==> src/rtl/bcd_counter.sv <==
// Multi-digit packed-BCD up/down counter with synchronous load, wrap or
// saturate at the decimal limits, and one-cycle rollover / load-error pulses.
module bcd_counter #(
  parameter int DIGITS = 3
) (
  input  logic                  clk,
  input  logic                  rst,
  input  logic                  en,
  input  logic                  up,
  input  logic                  sat_mode,
  input  logic                  load,
  input  logic [4*DIGITS-1:0]   load_val,
  output logic [4*DIGITS-1:0]   count,
  output logic                  rollover,
  output logic                  load_err,
  output logic                  at_max,
  output logic                  at_min
);

  localparam int W = 4 * DIGITS;
  localparam logic [W-1:0] ALL_NINES = {DIGITS{4'h9}};

  logic [W-1:0] count_q, count_d;
  logic         rollover_q, rollover_d;
  logic         load_err_q, load_err_d;

  logic [W-1:0] step_val;
  logic         carry_out;
  logic [W-1:0] load_clamped;
  logic         load_bad;

  // Clamp a non-decimal nibble (A..F) to 9.
  function automatic logic [3:0] clamp_digit(input logic [3:0] d);
    return (d > 4'd9) ? 4'd9 : d;
  endfunction

  // One decimal digit step: returns {carry/borrow out, new digit}.
  function automatic logic [4:0] step_digit(input logic [3:0] d,
                                            input logic       inc,
                                            input logic       cin);
    if (!cin)
      return {1'b0, d};
    if (inc)
      return (d == 4'd9) ? {1'b1, 4'd0} : {1'b0, d + 4'd1};
    return (d == 4'd0) ? {1'b1, 4'd9} : {1'b0, d - 4'd1};
  endfunction

  // Digit-serial ripple; carry_out set means the counter crossed a decimal limit.
  always_comb begin
    logic       c;
    logic [4:0] r;
    step_val = '0;
    c        = 1'b1;
    r        = '0;
    for (int i = 0; i < DIGITS; i++) begin
      r                  = step_digit(count_q[4*i +: 4], up, c);
      step_val[4*i +: 4] = r[3:0];
      c                  = r[4];
    end
    carry_out = c;
  end

  always_comb begin
    load_clamped = '0;
    load_bad     = 1'b0;
    for (int i = 0; i < DIGITS; i++) begin
      load_clamped[4*i +: 4] = clamp_digit(load_val[4*i +: 4]);
      if (load_val[4*i +: 4] > 4'd9)
        load_bad = 1'b1;
    end
  end

  always_comb begin
    count_d    = count_q;
    rollover_d = 1'b0;
    load_err_d = 1'b0;
    if (load) begin
      count_d    = load_clamped;
      load_err_d = load_bad;
    end else if (en) begin
      if (!carry_out) begin
        count_d = step_val;
      end else if (!sat_mode) begin
        count_d    = step_val;
        rollover_d = 1'b1;
      end
    end
  end

  always_ff @(posedge clk or posedge rst) begin
    if (rst) begin
      count_q    <= '0;
      rollover_q <= 1'b0;
      load_err_q <= 1'b0;
    end else begin
      count_q    <= count_d;
      rollover_q <= rollover_d;
      load_err_q <= load_err_d;
    end
  end

  assign count    = count_q;
  assign rollover = rollover_q;
  assign load_err = load_err_q;
  assign at_max   = (count_q == ALL_NINES);
  assign at_min   = (count_q == '0);

endmodule

==> config.mk <==
export PLATFORM = asap7
export DESIGN_NAME = bcd_counter
export DESIGN_NICKNAME = d
export VERILOG_FILES = /design/src/rtl/bcd_counter.sv
export SDC_FILE = /design/constraint.sdc
export NUM_CORES = 1
export LEC_CHECK = 0
export ABC_AREA = 1
export BUFFER_PORTS_ARGS = -buffer_cell BUFx2_ASAP7_75t_R
export CAP_MARGIN = 20
export CORE_ASPECT_RATIO = 0.75
export CORE_MARGIN = 1
export CORE_UTILIZATION = 58
export CORNER = TC
export CTS_BUF_LIST = BUFx4_ASAP7_75t_R BUFx8_ASAP7_75t_R
export DETAILED_ROUTE_END_ITERATION = 10
export GPL_ROUTABILITY_DRIVEN = 0
export PLACE_DENSITY = 0.92
export SETUP_SLACK_MARGIN = 5.0
export SYNTH_ARGS = -nofsm -noshare
export SYNTH_HDL_FRONTEND = slang
export SYNTH_SLANG_ARGS = --single-unit
==> constraint.sdc <==
# times in ps, capacitances in fF
create_clock -name clk -period 385 [get_ports clk]
set_clock_uncertainty 15 [all_clocks]
set_input_delay 19.25 -clock clk [delete_from_list [all_inputs] [get_ports clk]]
set_output_delay 19.25 -clock clk [all_outputs]
set_load 1 [all_outputs]
==> asap7_excerpts/config.mk <==
# From asap7/config.mk (excerpt)
# A value set with ?= is a default, which the design's own settings replace.
export DONT_USE_CELLS          = *x1p*_ASAP7* *xp*_ASAP7*
export DONT_USE_CELLS          += SDF* ICG*
export IO_PLACER_H             ?= M4
export IO_PLACER_V             ?= M5
export PLACE_DENSITY ?= 0.60
export MIN_ROUTING_LAYER       ?= M2
export MIN_CLK_ROUTING_LAYER   ?= M4
export MAX_ROUTING_LAYER       ?= M7
==> asap7_excerpts/tech.lef <==
# From asap7/lef/asap7_tech_1x_201209.lef (excerpt)
LAYER M1
  TYPE ROUTING ;
  DIRECTION VERTICAL ;
  PITCH 0.036 ;
  WIDTH 0.018 ;
END M1
LAYER M2
  TYPE ROUTING ;
  DIRECTION HORIZONTAL ;
  WIDTH 0.018 ;
  PITCH 0.045 0.036 ;
END M2
LAYER M3
  TYPE ROUTING ;
  DIRECTION VERTICAL ;
  PITCH 0.036 ;
  WIDTH 0.018 ;
END M3
LAYER M4
  TYPE ROUTING ;
  DIRECTION HORIZONTAL ;
  PITCH 0.048 ;
  WIDTH 0.024 ;
END M4
LAYER M5
  TYPE ROUTING ;
  DIRECTION VERTICAL ;
  PITCH 0.048 ;
  WIDTH 0.024 ;
END M5
LAYER M6
  TYPE ROUTING ;
  DIRECTION HORIZONTAL ;
  PITCH 0.064 ;
  WIDTH 0.032 ;
END M6
LAYER M7
  TYPE ROUTING ;
  DIRECTION VERTICAL ;
  PITCH 0.064 ;
  WIDTH 0.032 ;
  TYPE ROUTING ;
  DIRECTION VERTICAL ;
END M7
# From asap7/lef/asap7sc7p5t_28_R_1x_220121a.lef (excerpt)
SITE asap7sc7p5t
  CLASS CORE ;
  SIZE 0.054 BY 0.270 ;
END asap7sc7p5t
==> asap7_excerpts/setRC.tcl <==
# From asap7/setRC.tcl (excerpt)
# Resistance in kohm and capacitance in fF, per um of wire. Final timing uses extracted values instead.
set_layer_rc -layer M2 -resistance 4.62311E-02 -capacitance 1.84542E-01
set_layer_rc -layer M3 -resistance 3.63251E-02 -capacitance 1.53955E-01
set_layer_rc -layer M4 -resistance 2.03083E-02 -capacitance 1.89434E-01
set_layer_rc -layer M5 -resistance 1.93005E-02 -capacitance 1.71593E-01
set_layer_rc -layer M6 -resistance 1.18619E-02 -capacitance 1.76146E-01
set_layer_rc -layer M7 -resistance 1.25311E-02 -capacitance 1.47030E-01
set_wire_rc -signal -resistance 3.23151E-02 -capacitance 1.73323E-01
set_wire_rc -clock -resistance 5.13971E-02 -capacitance 1.44549E-01
==> asap7_excerpts/cells.lib <==
/* Excerpt of the cell library that the flow read, with its values unchanged. It holds, for a
   selection of cell families, the type with the most total area after synthesis of the first run.
   Some cells of the worst setup path after layout of the first run are included. Delay tables are
   given for some arcs of that path, cut to the rows and columns near its slews and loads. All files
   have the units and conditions of the first. Everything else is left out. */
/* asap7/lib/NLDM/asap7sc7p5t_AO_RVT_TT_nldm_211120.lib.gz */
library (asap7sc7p5t_AO_RVT_TT_nldm_211120) {
  delay_model : table_lookup;
  capacitive_load_unit (1,ff);
  leakage_power_unit : "1pW";
  time_unit : "1ps";
  voltage_unit : "1V";
  nom_temperature : 25;
  nom_voltage : 0.7;
  operating_conditions (PVT_0P7V_25C) {
    process : 1;
    temperature : 25;
    voltage : 0.7;
  }
  lu_table_template (delay_template_7x7_x1) {
    variable_1 : input_net_transition;
    variable_2 : total_output_net_capacitance;
  }
  cell (AOI21x1_ASAP7_75t_R) {
    area : 0.11664;
    pin (Y) {
      direction : output;
      function : "(!A1 * !B) + (!A2 * !B)";
      timing () {
        related_pin : "A1";
        timing_sense : negative_unate;
        timing_type : combinational;
        cell_fall (delay_template_7x7_x1) {
          index_1 ("20, 40, 80");
          index_2 ("1.44, 2.88");
          values ( \
            "14.8763, 19.2206", \
            "19.3821, 25.0564", \
            "25.2465, 32.6864" \
          );
        }
      }
    }
    pin (A1) {
      direction : input;
      capacitance : 1.11252;
    }
    pin (A2) {
      direction : input;
      capacitance : 0.963289;
    }
    pin (B) {
      direction : input;
      capacitance : 1.13437;
    }
  }
}
/* asap7/lib/NLDM/asap7sc7p5t_OA_RVT_TT_nldm_211120.lib.gz */
library (asap7sc7p5t_OA_RVT_TT_nldm_211120) {
  lu_table_template (delay_template_7x7_x1) {
    variable_1 : input_net_transition;
    variable_2 : total_output_net_capacitance;
  }
  cell (OAI21x1_ASAP7_75t_R) {
    area : 0.11664;
    leakage_power () {
      value : 140.085;
    }
    pin (Y) {
      direction : output;
      function : "(!A1 * !A2) + (!B)";
      timing () {
        related_pin : "A2";
        timing_sense : negative_unate;
        timing_type : combinational;
        cell_rise (delay_template_7x7_x1) {
          index_1 ("10, 20, 40");
          index_2 ("2.88, 5.76");
          values ( \
            "20.1832, 31.3675", \
            "22.8561, 34.0502", \
            "27.9083, 39.3948" \
          );
        }
      }
    }
    pin (A1) {
      direction : input;
      capacitance : 1.1124;
    }
    pin (A2) {
      direction : input;
      capacitance : 0.952497;
    }
    pin (B) {
      direction : input;
      capacitance : 1.25069;
    }
  }
}
/* asap7/lib/NLDM/asap7sc7p5t_SEQ_RVT_TT_nldm_220123.lib */
library (asap7sc7p5t_SEQ_RVT_TT_nldm_220123) {
  lu_table_template (delay_template_7x7) {
    variable_1 : input_net_transition;
    variable_2 : total_output_net_capacitance;
  }
  cell (DFFASRHQNx1_ASAP7_75t_R) {
    area : 0.37908;
    leakage_power () {
      value : 288.555;
    }
    pin (QN) {
      direction : output;
      function : "IQN";
      timing () {
        related_pin : "CLK";
        timing_sense : non_unate;
        timing_type : rising_edge;
        cell_fall (delay_template_7x7) {
          index_1 ("10, 20");
          index_2 ("2.88, 5.76, 11.52, 23.04");
          values ( \
            "68.9454, 82.3745, 103.994, 142.767", \
            "72.3062, 85.7377, 107.359, 146.133" \
          );
        }
      }
    }
    pin (CLK) {
      direction : input;
      capacitance : 0.462899;
    }
    pin (D) {
      direction : input;
      capacitance : 0.561679;
    }
    pin (RESETN) {
      direction : input;
      capacitance : 0.73979;
    }
    pin (SETN) {
      direction : input;
      capacitance : 1.07945;
    }
    ff (IQN,IQNN) {
      clear : "!SETN";
      clocked_on : "CLK";
      next_state : "!D";
      preset : "!RESETN";
    }
  }
}
/* asap7/lib/NLDM/asap7sc7p5t_SIMPLE_RVT_TT_nldm_211120.lib.gz */
library (asap7sc7p5t_SIMPLE_RVT_TT_nldm_211120) {
  lu_table_template (delay_template_7x7_x1) {
    variable_1 : input_net_transition;
    variable_2 : total_output_net_capacitance;
  }
  cell (NAND2x1_ASAP7_75t_R) {
    area : 0.08748;
    leakage_power () {
      value : 91.2355;
    }
    pin (Y) {
      direction : output;
      function : "(!A) + (!B)";
    }
    pin (A) {
      direction : input;
      capacitance : 0.990183;
    }
    pin (B) {
      direction : input;
      capacitance : 0.990331;
    }
  }
  cell (NOR2x1_ASAP7_75t_R) {
    area : 0.08748;
    pin (Y) {
      direction : output;
      function : "(!A * !B)";
      timing () {
        related_pin : "A";
        timing_sense : negative_unate;
        timing_type : combinational;
        cell_rise (delay_template_7x7_x1) {
          index_1 ("40, 80");
          index_2 ("2.88, 5.76");
          values ( \
            "27.3509, 39.1046", \
            "34.468, 48.3573" \
          );
        }
      }
    }
    pin (A) {
      direction : input;
      capacitance : 1.00136;
    }
    pin (B) {
      direction : input;
      capacitance : 1.01718;
    }
  }
}
# ---- Cells and area after synthesis of the first run, for the excerpt's cell types
# lib_cell count area_um2
set synth_cells_by_type {}
lappend synth_cells_by_type {DFFASRHQNx1 14 5.307}
lappend synth_cells_by_type {OAI21x1 28 3.266}
lappend synth_cells_by_type {NAND2x1 35 3.062}
lappend synth_cells_by_type {NOR2x1 20 1.750}
lappend synth_cells_by_type {AOI21x1 12 1.400}
lappend synth_cells_by_type {{types not in the excerpt (23)} 90 8.209}
lappend synth_cells_by_type {total 199 22.993}

# ---- Cell delays on the worst setup path of the routed design of the first run
# With extracted wires. A load is pins plus wire; the timer also models wire resistance, so a delay can differ from the table's value at that load.
dict set report layout_path_start {
  path_type {register -> register}
  launch_clock_arrival_ps 49.6
}
# lib_cell arc edge_in_out wire_delay_in_ps in_slew_ps fanout load_cap_fF cell_delay_ps
set layout_arcs {}
lappend layout_arcs {DFFASRHQNx1 {CLK -> QN} {rise -> fall} 0.0 18.6 6 6.12 86.4}
lappend layout_arcs {NOR2x1 {A -> Y} {fall -> rise} 0.4 60.1 4 3.72 34.6}
lappend layout_arcs {AOI21x1 {A1 -> Y} {rise -> fall} 0.3 45.7 1 2.05 22.6}
lappend layout_arcs {NOR2x2 {A -> Y} {fall -> rise} 0.2 25.9 5 7.49 26.9}
lappend layout_arcs {NAND3x2 {A -> Y} {rise -> fall} 0.7 42.1 3 3.41 18.4}
lappend layout_arcs {OAI21x1 {A2 -> Y} {fall -> rise} 0.3 23.5 5 4.82 31.2}
lappend layout_arcs {BUFx3 {A -> Y} {rise -> rise} 0.2 51.3 12 14.48 44.6}
lappend layout_arcs {OAI21x1 {A2 -> Y} {rise -> fall} 3.3 51.0 1 2.02 20.4}
lappend layout_arcs {NAND2x2 {A -> Y} {fall -> rise} 0.2 25.0 1 0.79 15.5}
dict set report layout_path_end {
  t_arrival_ps 355.8
  required_time_ps 403.6
  path_slack_ps 47.7
}

==> impl_metrics.prom, run 1 <==
# TYPE chip_impl_metric gauge
chip_impl_metric{name="post_synth_num_cell_types",unit=""} 28
chip_impl_metric{name="globalRoutem3Util",unit="%"} 16.9
chip_impl_metric{name="cts-root-to-sink-buffers",unit=""} 2
chip_impl_info{name="cp_delay_by_family_top",value="simple AND/OR/NAND/NOR gates"} 1
chip_impl_metric{name="fin_util",unit="%"} 75.1
chip_impl_info{name="path_common_cell",value="OAI21x1_ASAP7_75t_R"} 1
chip_impl_metric{name="synth-adder-area-share",unit="%"} 0
chip_impl_metric{name="std_cell_rows",unit=""} 19
chip_impl_metric{name="synth-simple-area-share",unit="%"} 34.6
chip_impl_info{name="run_status",value="completed"} 1
chip_impl_metric{name="worst_slew_margin_relative_to_its_limit",unit="%"} 59.7
chip_impl_metric{name="timing.final.max_slew_violations",unit=""} 0
chip_impl_metric{name="numPortBuffers",unit=""} 33
chip_impl_metric{name="clock_insertion_delay_at_the_later_pin_of_the_skew_report",unit="ps"} 50
chip_impl_metric{name="syn_inst_count",unit=""} 199
chip_impl_metric{name="first_pass_grt_wire_length",unit="um"} 791
chip_impl_metric{name="die-area",unit="um^2"} 69.1
chip_impl_info{name="rsz0062_at_grt",value="no"} 1
chip_impl_info{name="setup.worst_path.class",value="flop to flop"} 1
chip_impl_metric{name="num_antenna_cells",unit=""} 0
chip_impl_metric{name="worstPathBufferInverterCount",unit=""} 1
chip_impl_metric{name="dp_slack",unit="ps"} 50.6
chip_impl_metric{name="critical_path_required",unit="ps"} 404
chip_impl_info{name="cts_root_buffer",value="BUFx4_ASAP7_75t_R"} 1
chip_impl_info{name="synth_top_cell_by_area",value="DFFASRHQNx1_ASAP7_75t_R"} 1
chip_impl_info{name="grt-busiest-layer",value="M2"} 1
chip_impl_info{name="path_cells",value="NOR2x1 > AOI21x1 > NOR2x2 > NAND3x2 > OAI21x1 > BUFx3 > OAI21x1 > NAND2x2"} 1
chip_impl_metric{name="grt_max_degree",unit=""} 15
chip_impl_metric{name="layout.area.seq",unit="um^2"} 5.31
chip_impl_metric{name="synth.yosys.warnings",unit=""} 1
chip_impl_metric{name="nets",unit=""} 276
chip_impl_metric{name="die_x",unit="um"} 9.27
chip_impl_metric{name="postRouteWirelength",unit="um"} 464
chip_impl_metric{name="post_drt_wl_per_cell",unit="um"} 1.57
chip_impl_metric{name="coreArea",unit="um^2"} 37.1
chip_impl_metric{name="yosys.area_share.xor_xnor",unit="%"} 2.79
chip_impl_metric{name="start_util",unit="%"} 61.9
chip_impl_info{name="yosys_most_used_dff",value="DFFASRHQNx1_ASAP7_75t_R"} 1
chip_impl_metric{name="dr.pass1.iters",unit=""} 2
chip_impl_info{name="cts_tree",value="done"} 1
chip_impl_metric{name="grtUsagem2",unit="%"} 20.3
chip_impl_metric{name="cts.reportedPaths.clkPinSlew",unit="ps"} 19
chip_impl_info{name="sort_of_element_at_the_end_of_the_critical_path",value="flop"} 1
chip_impl_metric{name="grt.overflow.total",unit=""} 0
chip_impl_metric{name="totalNegativeSetupSlack",unit="ps"} 0
chip_impl_metric{name="cts_buffers",unit=""} 3
chip_impl_metric{name="number_of_drc_markers_after_the_initial_detailed_route_iteration",unit=""} 16
chip_impl_metric{name="compound_cell_area_share_of_the_yosys_netlist",unit="%"} 29.8
chip_impl_metric{name="cts.htree.levels",unit=""} 1
chip_impl_metric{name="power.density_cell_area",unit="mW/mm^2"} 6970
chip_impl_metric{name="setup_violation_total_in_the_final_timing_report",unit=""} 0
chip_impl_metric{name="post_cts_resize_count",unit=""} 0
chip_impl_metric{name="multi_input_area",unit="um^2"} 15.5
chip_impl_metric{name="maxClockFrequency",unit="MHz"} 2970
chip_impl_metric{name="leakagePower",unit="nW"} 19.3
chip_impl_metric{name="layout.filler_cells",unit=""} 226
chip_impl_metric{name="setup_ws",unit="ps"} 47.7
chip_impl_info{name="synth_comb_area_leader",value="simple AND/OR/NAND/NOR gates"} 1
chip_impl_info{name="critPathLaunchType",value="flop"} 1
chip_impl_metric{name="share_of_final_layout_standard_cells_stronger_than_drive_strength_1",unit="%"} 34.6
chip_impl_metric{name="vias",unit=""} 1870
chip_impl_metric{name="synthesis.area",unit="um^2"} 23.0
chip_impl_info{name="synth_most_common_cell",value="NAND2x1_ASAP7_75t_R"} 1
chip_impl_metric{name="tightest_slew",unit="ps"} 129
chip_impl_metric{name="die_h",unit="um"} 7.45
chip_impl_metric{name="m4_usage",unit="%"} 3.10
chip_impl_metric{name="cp_max_fo",unit=""} 12
chip_impl_info{name="timing.critical_path.slowest_stage_cell",value="DFFASRHQNx1_ASAP7_75t_R"} 1
chip_impl_metric{name="wl_m2",unit="um"} 176
chip_impl_metric{name="final_antenna_net_count",unit=""} 0
chip_impl_metric{name="ir_worst_vdd",unit="uV"} 2090
chip_impl_metric{name="hold_viol",unit=""} 0
chip_impl_metric{name="post_cts.repair.setup_buffers",unit=""} 0
chip_impl_metric{name="avgSynthCellArea",unit="um^2"} 0.116
chip_impl_metric{name="hpwlAfterDp",unit="um"} 378
chip_impl_metric{name="area.growth.synth_to_final",unit="%"} 21.2
chip_impl_metric{name="fin_crit",unit="ps"} 337
chip_impl_info{name="hp-class",value="primary input to flop"} 1
chip_impl_metric{name="fin_hold_ws",unit="ps"} 2.13
chip_impl_metric{name="arrival",unit="ps"} 356
chip_impl_metric{name="period_share",unit="%"} 87.6
chip_impl_metric{name="detail_routed_via_count_per_cell",unit=""} 6.34
chip_impl_metric{name="clock-sinks",unit=""} 14
chip_impl_metric{name="gr-usage-all-layers",unit="%"} 8.71
chip_impl_metric{name="m3RoutedLength",unit="um"} 222
chip_impl_info{name="post_synth_most_frequent_cells",value="35 x NAND2x1_ASAP7_75t_R, 28 x OAI21x1_ASAP7_75t_R, 22 x INVx1_ASAP7_75t_R"} 1
chip_impl_metric{name="synth_seq_area_share",unit="%"} 23.1
chip_impl_metric{name="drv_cap",unit=""} 0
chip_impl_metric{name="crit_path_largest_cell_delay",unit="ps"} 86
chip_impl_info{name="largest_cells_by_area_after_synthesis",value="DFFASRHQNx1_ASAP7_75t_R 23%, OAI21x1_ASAP7_75t_R 14%, NAND2x1_ASAP7_75t_R 13%, NOR2x1_ASAP7_75t_R 7.6%, AOI21x1_ASAP7_75t_R 6.1%"} 1
chip_impl_metric{name="holdBufCountCts",unit=""} 13
chip_impl_metric{name="boundaryPins",unit=""} 34
chip_impl_metric{name="via_count_of_the_first_global_routing_pass",unit=""} 1780
chip_impl_metric{name="m4_wirelength",unit="um"} 50
chip_impl_metric{name="netlist.area_leader.share",unit="%"} 23.1
chip_impl_metric{name="async_reset_ff_share",unit="%"} 100
chip_impl_metric{name="synth_seq_cells",unit=""} 14
chip_impl_metric{name="drc_errors",unit=""} 0
==> tightest hold or removal path: stages <==
cell and delay (ps):
BUFx2_ASAP7_75t_R 17, NOR2x1_ASAP7_75t_R 16, AO21x1_ASAP7_75t_R 20, OAI21x1_ASAP7_75t_R 9
==> report_power, final <==
| part | leakage, nW | internal (W) | total (W) | switching [W] |
|---|---|---|---|---|
| sequential | 2.27 | 0.0000401 | 0.0000512 | 0.0000111 |
| combinational | 16.4 | 0.0000441 | 0.000105 | 0.0000610 |
| clock | 0.597 | 0.0000227 | 0.0000379 | 0.0000152 |
==> through the flow <==
| stage | cells | instance area (um^2) | total power, W |
|---|---|---|---|
| 2_1_floorplan | 212 | 23.6 | 0.000139 |
| 3_3_place_gp | 278 | 26.4 | 0.000154 |
| 3_5_place_dp | 278 | 26.4 | 0.000155 |
| 4_1_cts | 295 | 27.9 | 0.000194 |
| 5_1_grt | 295 | 27.9 | 0.000202 |
| 6_report | 295 | 27.9 | 0.000194 |
==> state kept, by name (all words and copies together), names as in the netlist <==
| signal | cells |
|---|---|
| rollover | 1 |
| load_err | 1 |
| count | 12 |
==> layout by cell type, fill, tap and decap left out, types with 2 or more instances in the layout <==
cell type	n
AO21x1_ASAP7_75t_R	8
OR3x1_ASAP7_75t_R	2
AOI21x1_ASAP7_75t_R	12
OA21x2_ASAP7_75t_R	10
NAND2x2_ASAP7_75t_R	2
TIEHIx1_ASAP7_75t_R	14
BUFx3_ASAP7_75t_R	2
NAND2x1_ASAP7_75t_R	35
BUFx2_ASAP7_75t_R	46
OAI21x1_ASAP7_75t_R	28
BUFx4_ASAP7_75t_R	3
INVx1_ASAP7_75t_R	22
AND2x2_ASAP7_75t_R	10
XOR2x2_ASAP7_75t_R	4
INVx2_ASAP7_75t_R	7
DFFASRHQNx1_ASAP7_75t_R	14
NAND3x1_ASAP7_75t_R	3
AND3x1_ASAP7_75t_R	5
NOR2x1_ASAP7_75t_R	20
==> final timing paths <==
check	from	cells past startpoint	end	slack, ps
min in group asynchronous	rst	4	count[11]	16
worst max-delay path	count[0]	8	count[6]	48
worst min-delay path	load_val[3]	4	count[3]	2
max in group asynchronous	rst	4	count[1]	314
worst min register to register	count[5]	3	count[5]	67
worst max register to register	count[0]	8	count[6]	48
==> kinds of logic after synthesis <==
kind of cell / after synthesis
AO/OA/AOI/OAI: 61
AND/OR/NAND/NOR: 83
buffers and inverters: 36
flip-flops: 14
other: 1
XOR/XNOR: 4
==> per-layer routing <==
metal	vias up	share of wire (%)
M7	-	0
M6	0	0
M5	0	3.2
M4	19	11
M3	109	48
M2	1002	38
M1	740	-
==> cell type report <==
type                            count  share of cell area [%]
Inverter                           29                    4.92
Clock buffer                        4                    1.73
Tap cell                           38                    3.98
Timing Repair Buffer               48                    12.7
Sequential cell                    14                    19.0
Tie cell                           14                    2.20
Multi-Input combinational cell    148                    55.5
(Power assumes the default switching activity.)
==> run 2: changes to the inputs <==
==> config.mk (replaced) <==
export PLATFORM = asap7
export DESIGN_NAME = bcd_counter
export DESIGN_NICKNAME = d
export VERILOG_FILES = /design/src/rtl/bcd_counter.sv
export SDC_FILE = /design/constraint.sdc
export NUM_CORES = 1
export LEC_CHECK = 0
export ABC_AREA = 0
export BUFFER_PORTS_ARGS = -buffer_cell BUFx2_ASAP7_75t_R
export CAP_MARGIN = 20
export CORE_ASPECT_RATIO = 0.75
export CORE_MARGIN = 1
export CORE_UTILIZATION = 57
export CORNER = TC
export CTS_BUF_LIST = BUFx4_ASAP7_75t_R BUFx8_ASAP7_75t_R
export DETAILED_ROUTE_END_ITERATION = 10
export GPL_ROUTABILITY_DRIVEN = 0
export PLACE_DENSITY = 0.91
export SETUP_SLACK_MARGIN = 5.0
export SYNTH_ARGS = -nofsm -noshare
export SYNTH_HDL_FRONTEND = slang
export SYNTH_SLANG_ARGS = --single-unit
export TNS_END_PERCENT = 10
==> run 2 against run 1 <==
Net effect: combinational power down 22%; critical path depth down 2; power fell by 16%; critical path type unchanged; largest power group unchanged; highest routed layer unchanged.
==> impl_metrics.prom, run 2 <==
# TYPE chip_impl_metric gauge
chip_impl_info{name="run_status",value="completed"} 1
chip_impl_metric{name="synth_seq_area_share",unit="%"} 24.7
chip_impl_metric{name="final_antenna_net_count",unit=""} 0
chip_impl_metric{name="fin_hold_ws",unit="ps"} 1.28
chip_impl_metric{name="via_count_of_the_first_global_routing_pass",unit=""} 1712
chip_impl_metric{name="fin_crit",unit="ps"} 324
chip_impl_info{name="sort_of_element_at_the_end_of_the_critical_path",value="flop"} 1
chip_impl_info{name="layout_commonest_cell",value="BUFx2_ASAP7_75t_R"} 1
chip_impl_metric{name="totalNegativeSetupSlack",unit="ps"} 0
chip_impl_metric{name="worst_slew_margin_relative_to_its_limit",unit="%"} 61.8
chip_impl_metric{name="num_antenna_cells",unit=""} 0
chip_impl_metric{name="post_synth_num_cell_types",unit=""} 37
chip_impl_info{name="cp_delay_by_family_top",value="compound AO/OA/AOI/OAI gates"} 1
chip_impl_metric{name="critical_path_required",unit="ps"} 400
chip_impl_metric{name="number_of_drc_markers_after_the_initial_detailed_route_iteration",unit=""} 57
chip_impl_metric{name="timing.final.max_slew_violations",unit=""} 0
chip_impl_metric{name="share_of_final_layout_standard_cells_stronger_than_drive_strength_1",unit="%"} 45.6
chip_impl_metric{name="m4_wirelength",unit="um"} 78
chip_impl_metric{name="drv_cap",unit=""} 0
chip_impl_info{name="hp-class",value="primary input to flop"} 1
chip_impl_metric{name="syn_inst_count",unit=""} 181
chip_impl_metric{name="m3RoutedLength",unit="um"} 208
chip_impl_metric{name="ir_worst_vdd",unit="uV"} 2360
chip_impl_metric{name="coreArea",unit="um^2"} 36.0
chip_impl_metric{name="clock-sinks",unit=""} 14
chip_impl_info{name="yosys_most_used_dff",value="DFFASRHQNx1_ASAP7_75t_R"} 1
chip_impl_metric{name="largest_register_ff_count",unit=""} 12
chip_impl_metric{name="dr.pass1.iters",unit=""} 4
chip_impl_info{name="largest_cells_by_area_after_synthesis",value="DFFASRHQNx1_ASAP7_75t_R 25%, OA21x2_ASAP7_75t_R 11%, AND3x1_ASAP7_75t_R 5.3%, AO21x1_ASAP7_75t_R 4.5%, OR3x1_ASAP7_75t_R 4.5%"} 1
chip_impl_metric{name="grt.overflow.total",unit=""} 0
chip_impl_info{name="synth_most_common_cell",value="OA21x2_ASAP7_75t_R"} 1
chip_impl_metric{name="gr-usage-all-layers",unit="%"} 9.07
chip_impl_metric{name="netlist.area_leader.share",unit="%"} 24.7
chip_impl_info{name="cts_root_buffer",value="BUFx4_ASAP7_75t_R"} 1
chip_impl_metric{name="maxClockFrequency",unit="MHz"} 3090
chip_impl_metric{name="hold_viol",unit=""} 0
chip_impl_metric{name="grt_max_degree",unit=""} 21
chip_impl_metric{name="wl_m2",unit="um"} 157
chip_impl_metric{name="post_drt_wl_per_cell",unit="um"} 1.76
chip_impl_metric{name="numPortBuffers",unit=""} 33
chip_impl_metric{name="synth_seq_cells",unit=""} 14
chip_impl_metric{name="period_share",unit="%"} 84.1
chip_impl_info{name="synth_top_cell_by_area",value="DFFASRHQNx1_ASAP7_75t_R"} 1
chip_impl_info{name="timing.critical_path.slowest_stage_cell",value="DFFASRHQNx1_ASAP7_75t_R"} 1
chip_impl_metric{name="layout.filler_cells",unit=""} 197
chip_impl_metric{name="avgSynthCellArea",unit="um^2"} 0.119
chip_impl_metric{name="die_x",unit="um"} 9.09
chip_impl_metric{name="async_reset_ff_share",unit="%"} 100
chip_impl_metric{name="cp_max_fo",unit=""} 9
chip_impl_metric{name="power.density_cell_area",unit="mW/mm^2"} 6460
chip_impl_info{name="cts_tree",value="done"} 1
chip_impl_info{name="routed.top_layer",value="M5"} 1
chip_impl_metric{name="cts.htree.levels",unit=""} 1
chip_impl_metric{name="cts.reportedPaths.clkPinSlew",unit="ps"} 18
chip_impl_metric{name="leakagePower",unit="nW"} 18.5
chip_impl_metric{name="clock_insertion_delay_at_the_later_pin_of_the_skew_report",unit="ps"} 49
chip_impl_info{name="critPathLaunchType",value="flop"} 1
chip_impl_metric{name="cts_buffers",unit=""} 3
chip_impl_metric{name="detail_routed_via_count_per_cell",unit=""} 7.31
chip_impl_metric{name="start_util",unit="%"} 59.7
chip_impl_info{name="post_synth_most_frequent_cells",value="23 x OA21x2_ASAP7_75t_R, 18 x INVx1_ASAP7_75t_R, 14 x DFFASRHQNx1_ASAP7_75t_R"} 1
chip_impl_metric{name="boundaryPins",unit=""} 34
chip_impl_info{name="cp_launch_point",value="count[4]"} 1
chip_impl_metric{name="vias",unit=""} 1945
chip_impl_metric{name="die_h",unit="um"} 7.32
chip_impl_metric{name="std_cell_rows",unit=""} 19
chip_impl_metric{name="dpl_cell_area",unit="um^2"} 24.4
chip_impl_info{name="setup.worst_path.class",value="flop to flop"} 1
chip_impl_metric{name="arrival",unit="ps"} 338
chip_impl_metric{name="nets",unit=""} 248
chip_impl_metric{name="tightest_slew",unit="ps"} 122
chip_impl_metric{name="first_pass_grt_wire_length",unit="um"} 761
chip_impl_metric{name="final_instance_area",unit="um^2"} 25.3
chip_impl_metric{name="cts-root-to-sink-buffers",unit=""} 2
chip_impl_metric{name="synthesis.area",unit="um^2"} 21.5
chip_impl_metric{name="setup_violation_total_in_the_final_timing_report",unit=""} 0
chip_impl_info{name="hp-start",value="load_val[11]"} 1
chip_impl_info{name="path_cells",value="NOR2x1 > AND2x2 > OA211x2 > AO32x2 > AO221x2 > OAI21x1"} 1
chip_impl_metric{name="hpwlAfterDp",unit="um"} 346
chip_impl_metric{name="area.growth.synth_to_final",unit="%"} 17.8
chip_impl_info{name="critical_register_to_register_path_startpoint",value="count[4]"} 1
chip_impl_metric{name="crit_path_largest_cell_delay",unit="ps"} 91
chip_impl_metric{name="drc_errors",unit=""} 0
chip_impl_info{name="rsz0062_at_grt",value="no"} 1
chip_impl_metric{name="postRouteWirelength",unit="um"} 467
chip_impl_metric{name="die-area",unit="um^2"} 66.5
chip_impl_info{name="final_cell_mix",value="42 x BUFx2_ASAP7_75t_R, 23 x OA21x2_ASAP7_75t_R, 18 x INVx1_ASAP7_75t_R"} 1
chip_impl_metric{name="synth.yosys.warnings",unit=""} 1
chip_impl_metric{name="worstPathBufferInverterCount",unit=""} 0
## run 2: cell count changes after synthesis, sizes merged, moves of 8 or more
cell and change:
NAND2 -34, OAI21 -20, OA21 +13, AOI21 -12, NOR2 -11, BUF +9
OR3 +9, AND3 +8, AND4 +8
## run 2: metrics by stage
step	utilization [%]	setup slack (ps)	total power, W	cells
6_report	70.3	61.4	0.000164	266
3_5_place_dp	67.7	61.0	0.000135	254
5_1_grt	70.3	53.2	0.000169	266
4_1_cts	70.3	63.4	0.000163	266
2_1_floorplan	-	84.2	0.000124	194
3_3_place_gp	67.7	64.9	0.000134	254
## run 2: cells by family (layout without fill, tap and decap cells)
kind of cell | Yosys count | in the layout | share of synthesized area, %
buf+inv | 39 | 73 | 13.2
simple gates | 61 | 61 | 26.7
compound gates | 62 | 62 | 32.2
other cells | 1 | 14 | 0.203
xor+xnor | 4 | 4 | 2.98
flops | 14 | 14 | 24.7
## run 2: final cells by class
class | instances | area (um^2) | area share (%)
multi-input combinational | 127 | 13.3 | 52.6
clock buffer | 3 | 0.306 | 1.21
tie | 14 | 0.612 | 2.42
tap | 38 | 1.11 | 4.38
sequential | 14 | 5.31 | 21.0
inverter | 23 | 1.18 | 4.66
timing repair buffer | 47 | 3.50 | 13.8
## run 2: where the power goes
group          internal (W)  total [W]  switching [W]
clock network     0.0000141  0.0000275      0.0000134
registers         0.0000415  0.0000546      0.0000130
logic             0.0000433  0.0000815      0.0000382
total             0.0000990   0.000164      0.0000646
## run 2: final timing paths
path / to / slack (ps) / depth (start not counted)
max in group asynchronous: rollover / 315 / 4
worst max-delay path: count[3] / 61 / 6
worst min register to register: count[3] / 59 / 1
worst min-delay path: count[11] / 1 / 3
worst max register to register: count[3] / 61 / 6
min in group asynchronous: count[0] / 15 / 4
## run 2: worst register-to-register path: cells and delay by family, from the launching register on
family | cells | stage delay (ps)
flip-flops | 1 | 91
AND/OR/NAND/NOR | 2 | 62
AO/OA/AOI/OAI | 4 | 135
## run 2: repair_timing
action / in CTS / in global routing
hold endpoints to repair: 18 / 0
setup buffers: 0 / 0
resized for setup: 0 / 0
hold buffers: 9 / 0
## run 2: metal layers
layer  up-vias  GRT usage [%]
M1         729              -
M2         985           22.2
M3         207           16.4
M4          24           2.77
M5           0           3.09
M6           0              0
M7           -              0
==> run 3: changes to the inputs <==
--- a/config.mk
+++ b/config.mk
@@ -5,17 +5,17 @@
 export SDC_FILE = /design/constraint.sdc
 export NUM_CORES = 1
 export LEC_CHECK = 0
-export ABC_AREA = 0
+export ABC_AREA = 1
 export BUFFER_PORTS_ARGS = -buffer_cell BUFx2_ASAP7_75t_R
 export CAP_MARGIN = 20
 export CORE_ASPECT_RATIO = 0.75
 export CORE_MARGIN = 1
-export CORE_UTILIZATION = 57
+export CORE_UTILIZATION = 52
 export CORNER = TC
 export CTS_BUF_LIST = BUFx4_ASAP7_75t_R BUFx8_ASAP7_75t_R
 export DETAILED_ROUTE_END_ITERATION = 10
 export GPL_ROUTABILITY_DRIVEN = 0
-export PLACE_DENSITY = 0.91
+export PLACE_DENSITY = 0.88
 export SETUP_SLACK_MARGIN = 5.0
 export SYNTH_ARGS = -nofsm -noshare
 export SYNTH_HDL_FRONTEND = slang
==> constraint.sdc (replaced) <==
# times in ps, capacitances in fF
create_clock -name clk -period 290 [get_ports clk]
set_clock_uncertainty 15 [all_clocks]
set_input_delay 14.5 -clock clk [delete_from_list [all_inputs] [get_ports clk]]
set_output_delay 14.5 -clock clk [all_outputs]
set_load 1 [all_outputs]
==> run 3 against run 2 <==
Net effect: first-iteration DRC count fell by 86%; worst hold slack worse by 0.70 ps; final cell count increased by 23%; combinational power is 110% higher; global-route usage decreased by 0.36 points; non-clock buffer count rose by 28; core utilization grew 0.63 points; via count decreased by 0.98%.
==> impl_metrics.prom, run 3 (same netlist as run 1, synthesis figures left out) <==
# TYPE chip_impl_metric gauge
chip_impl_info{name="run_status",value="completed"} 1
chip_impl_metric{name="hpwlAfterDp",unit="um"} 390
chip_impl_metric{name="number_of_drc_markers_after_the_initial_detailed_route_iteration",unit=""} 8
chip_impl_metric{name="timing.hold.worst_path_depth",unit=""} 5
chip_impl_metric{name="maxClockFrequency",unit="MHz"} 3550
chip_impl_metric{name="hold_viol",unit=""} 0
chip_impl_metric{name="period_share",unit="%"} 97.1
chip_impl_metric{name="via_count_of_the_first_global_routing_pass",unit=""} 1907
chip_impl_info{name="sort_of_element_at_the_end_of_the_critical_path",value="flop"} 1
chip_impl_metric{name="fin_util",unit="%"} 71.0
chip_impl_info{name="path_cells",value="NAND2x1 > OAI21x1 > NAND3x1 > OAI21x1 > AOI21x1 > NAND2x1 > NAND2x2"} 1
chip_impl_metric{name="cts.reportedPaths.clkPinSlew",unit="ps"} 19
chip_impl_metric{name="setup_violation_total_in_the_final_timing_report",unit=""} 0
chip_impl_metric{name="boundaryPins",unit=""} 34
chip_impl_metric{name="drv_cap",unit=""} 0
chip_impl_metric{name="leakagePower",unit="nW"} 22.7
chip_impl_metric{name="post-place-cells",unit=""} 300
chip_impl_metric{name="power.density_cell_area",unit="mW/mm^2"} 9260
chip_impl_metric{name="postRouteWirelength",unit="um"} 480
chip_impl_metric{name="gr-usage-all-layers",unit="%"} 8.72
chip_impl_metric{name="first_pass_grt_wire_length",unit="um"} 821
chip_impl_metric{name="cts_buffers",unit=""} 3
chip_impl_info{name="cts_root_buffer",value="BUFx4_ASAP7_75t_R"} 1
chip_impl_metric{name="detail_routed_via_count_per_cell",unit=""} 5.91
chip_impl_metric{name="area.growth.synth_to_final",unit="%"} 33.2
chip_impl_info{name="final_cell_mix",value="50 x BUFx2_ASAP7_75t_R, 33 x NAND2x1_ASAP7_75t_R, 28 x OAI21x1_ASAP7_75t_R"} 1
chip_impl_info{name="setup.worst_path.class",value="flop to flop"} 1
chip_impl_metric{name="ir_worst_vdd",unit="uV"} 3170
chip_impl_metric{name="fin_crit",unit="ps"} 282
chip_impl_info{name="layout_commonest_cell",value="BUFx2_ASAP7_75t_R"} 1
chip_impl_metric{name="cp.depth",unit=""} 7
chip_impl_metric{name="timing.final.max_slew_violations",unit=""} 0
chip_impl_info{name="cp_delay_by_family_top",value="simple AND/OR/NAND/NOR gates"} 1
chip_impl_metric{name="grt.overflow.total",unit=""} 0
chip_impl_metric{name="grt_max_degree",unit=""} 15
chip_impl_info{name="hp-start",value="load_val[7]"} 1
chip_impl_info{name="critical_register_to_register_path_startpoint",value="count[8]"} 1
chip_impl_metric{name="critical_path_required",unit="ps"} 310
chip_impl_info{name="timing.critical_path.slowest_stage_cell",value="DFFASRHQNx1_ASAP7_75t_R"} 1
chip_impl_metric{name="nets",unit=""} 303
chip_impl_metric{name="numPortBuffers",unit=""} 33
chip_impl_metric{name="coreArea",unit="um^2"} 43.2
chip_impl_metric{name="cts.htree.levels",unit=""} 1
chip_impl_info{name="rsz0062_at_grt",value="yes"} 1
chip_impl_metric{name="worstPathBufferInverterCount",unit=""} 0
chip_impl_metric{name="clock-sinks",unit=""} 14
chip_impl_metric{name="setup_ws",unit="ps"} 8.35
chip_impl_metric{name="finish.cell_count_without_fillers",unit=""} 326
chip_impl_info{name="cp_launch_point",value="count[8]"} 1
chip_impl_metric{name="rrSetupSlack",unit="ps"} 8
chip_impl_metric{name="final_instance_area",unit="um^2"} 30.6
chip_impl_metric{name="cp_max_fo",unit=""} 4
chip_impl_metric{name="final_antenna_net_count",unit=""} 0
chip_impl_metric{name="die-area",unit="um^2"} 75.1
chip_impl_metric{name="arrival",unit="ps"} 302
chip_impl_metric{name="cts-root-to-sink-buffers",unit=""} 2
chip_impl_metric{name="dp_slack",unit="ps"} 2.68
chip_impl_metric{name="worst_slew_margin_relative_to_its_limit",unit="%"} 61.2
chip_impl_info{name="timing.hold.worst_endpoint",value="count[7]"} 1
chip_impl_metric{name="tightest_slew",unit="ps"} 124
chip_impl_metric{name="layout.filler_cells",unit=""} 243
chip_impl_metric{name="std_cell_rows",unit=""} 21
chip_impl_info{name="cts_tree",value="done"} 1
chip_impl_info{name="crit-reg2reg-capture",value="count[6]"} 1
chip_impl_metric{name="die_x",unit="um"} 9.68
chip_impl_metric{name="clock_insertion_delay_at_the_later_pin_of_the_skew_report",unit="ps"} 50
chip_impl_metric{name="totalNegativeSetupSlack",unit="ps"} 0
chip_impl_metric{name="dpl_cell_area",unit="um^2"} 28.3
chip_impl_info{name="hp-class",value="primary input to flop"} 1
chip_impl_metric{name="worst_r2r_path_depth",unit=""} 7
chip_impl_metric{name="share_of_final_layout_standard_cells_stronger_than_drive_strength_1",unit="%"} 41.9
chip_impl_metric{name="dr.pass1.iters",unit=""} 4
chip_impl_metric{name="crit_path_largest_cell_delay",unit="ps"} 80
chip_impl_metric{name="start_util",unit="%"} 53.3
chip_impl_metric{name="drc_errors",unit=""} 0
chip_impl_metric{name="die_h",unit="um"} 7.76
chip_impl_info{name="critPathLaunchType",value="flop"} 1
chip_impl_metric{name="vias",unit=""} 1926
chip_impl_metric{name="num_antenna_cells",unit=""} 0
chip_impl_metric{name="largest_register_ff_count",unit=""} 12
chip_impl_metric{name="post_drt_wl_per_cell",unit="um"} 1.47
run 3: cell count changes in the layout (fill, tap and decap cells not counted), sizes merged, moves of 9 or more:
cell,previous run,this run
NAND2,3,37
BUF,50,79
OAI21,8,28
OA21,23,10
AOI21,0,12
NOR2,10,21
OR3,11,2
run 3: power by group:
part	total [W]	switching [W]	internal [W]
Clock	0.0000507	0.0000205	0.0000302
Sequential	0.0000628	0.00000955	0.0000532
Combinational	0.000170	0.0000924	0.0000778
run 3: through the flow:
step | total power [W] | hold WS (ps)
2_1_floorplan | 0.000186 | 1.84
3_3_place_gp | 0.000221 | 27.1
3_5_place_dp | 0.000223 | 27.4
4_1_cts | 0.000278 | 1.64
5_1_grt | 0.000294 | 4.22
6_report | 0.000284 | 0.582
run 3: how the worst max path moves through the flow:
stage / to / slack [ps]
after detailed placement: count[7] / 3
final: count[6] / 8
after global routing: count[6] / 1
after floorplan: count[6] / -12
after global placement: count[7] / 8
after CTS: at_min / 5
run 3: cell type report:
cell class / count / area, um^2 / area share, %
tie cells: 14 / 0.612 / 2.00
well taps: 42 / 1.22 / 4.00
clock buffers: 4 / 0.481 / 1.57
multi-input cells: 148 / 15.7 / 51.2
inverters: 29 / 1.37 / 4.47
repair buffers: 75 / 5.95 / 19.4
flip-flops and latches: 14 / 5.31 / 17.3
run 3: timing repair:
action,4_1_cts,5_1_grt
setup buffers,1,4
endpoints found under the setup margin,6,12
resized for setup,0,3
hold buffers,17,0
pin swaps,2,4
hold endpoints to repair,26,0
run 3: worst reg2reg max path, delay by kind of cell (launching register included):
family / cells / stage delay (ps)
simple gates: 4 / 103
flops: 1 / 80
compound gates: 3 / 69
run 3: routing by layer:
layer / vias to the layer above / GRT usage, % / wire [um]
M1: 794 / - / -
M2: 1025 / 19.6 / 186
M3: 87 / 18.0 / 236
M4: 20 / 2.92 / 44
M5: 0 / 1.93 / 13
M6: 0 / 0 / 0
M7: - / 0 / 0
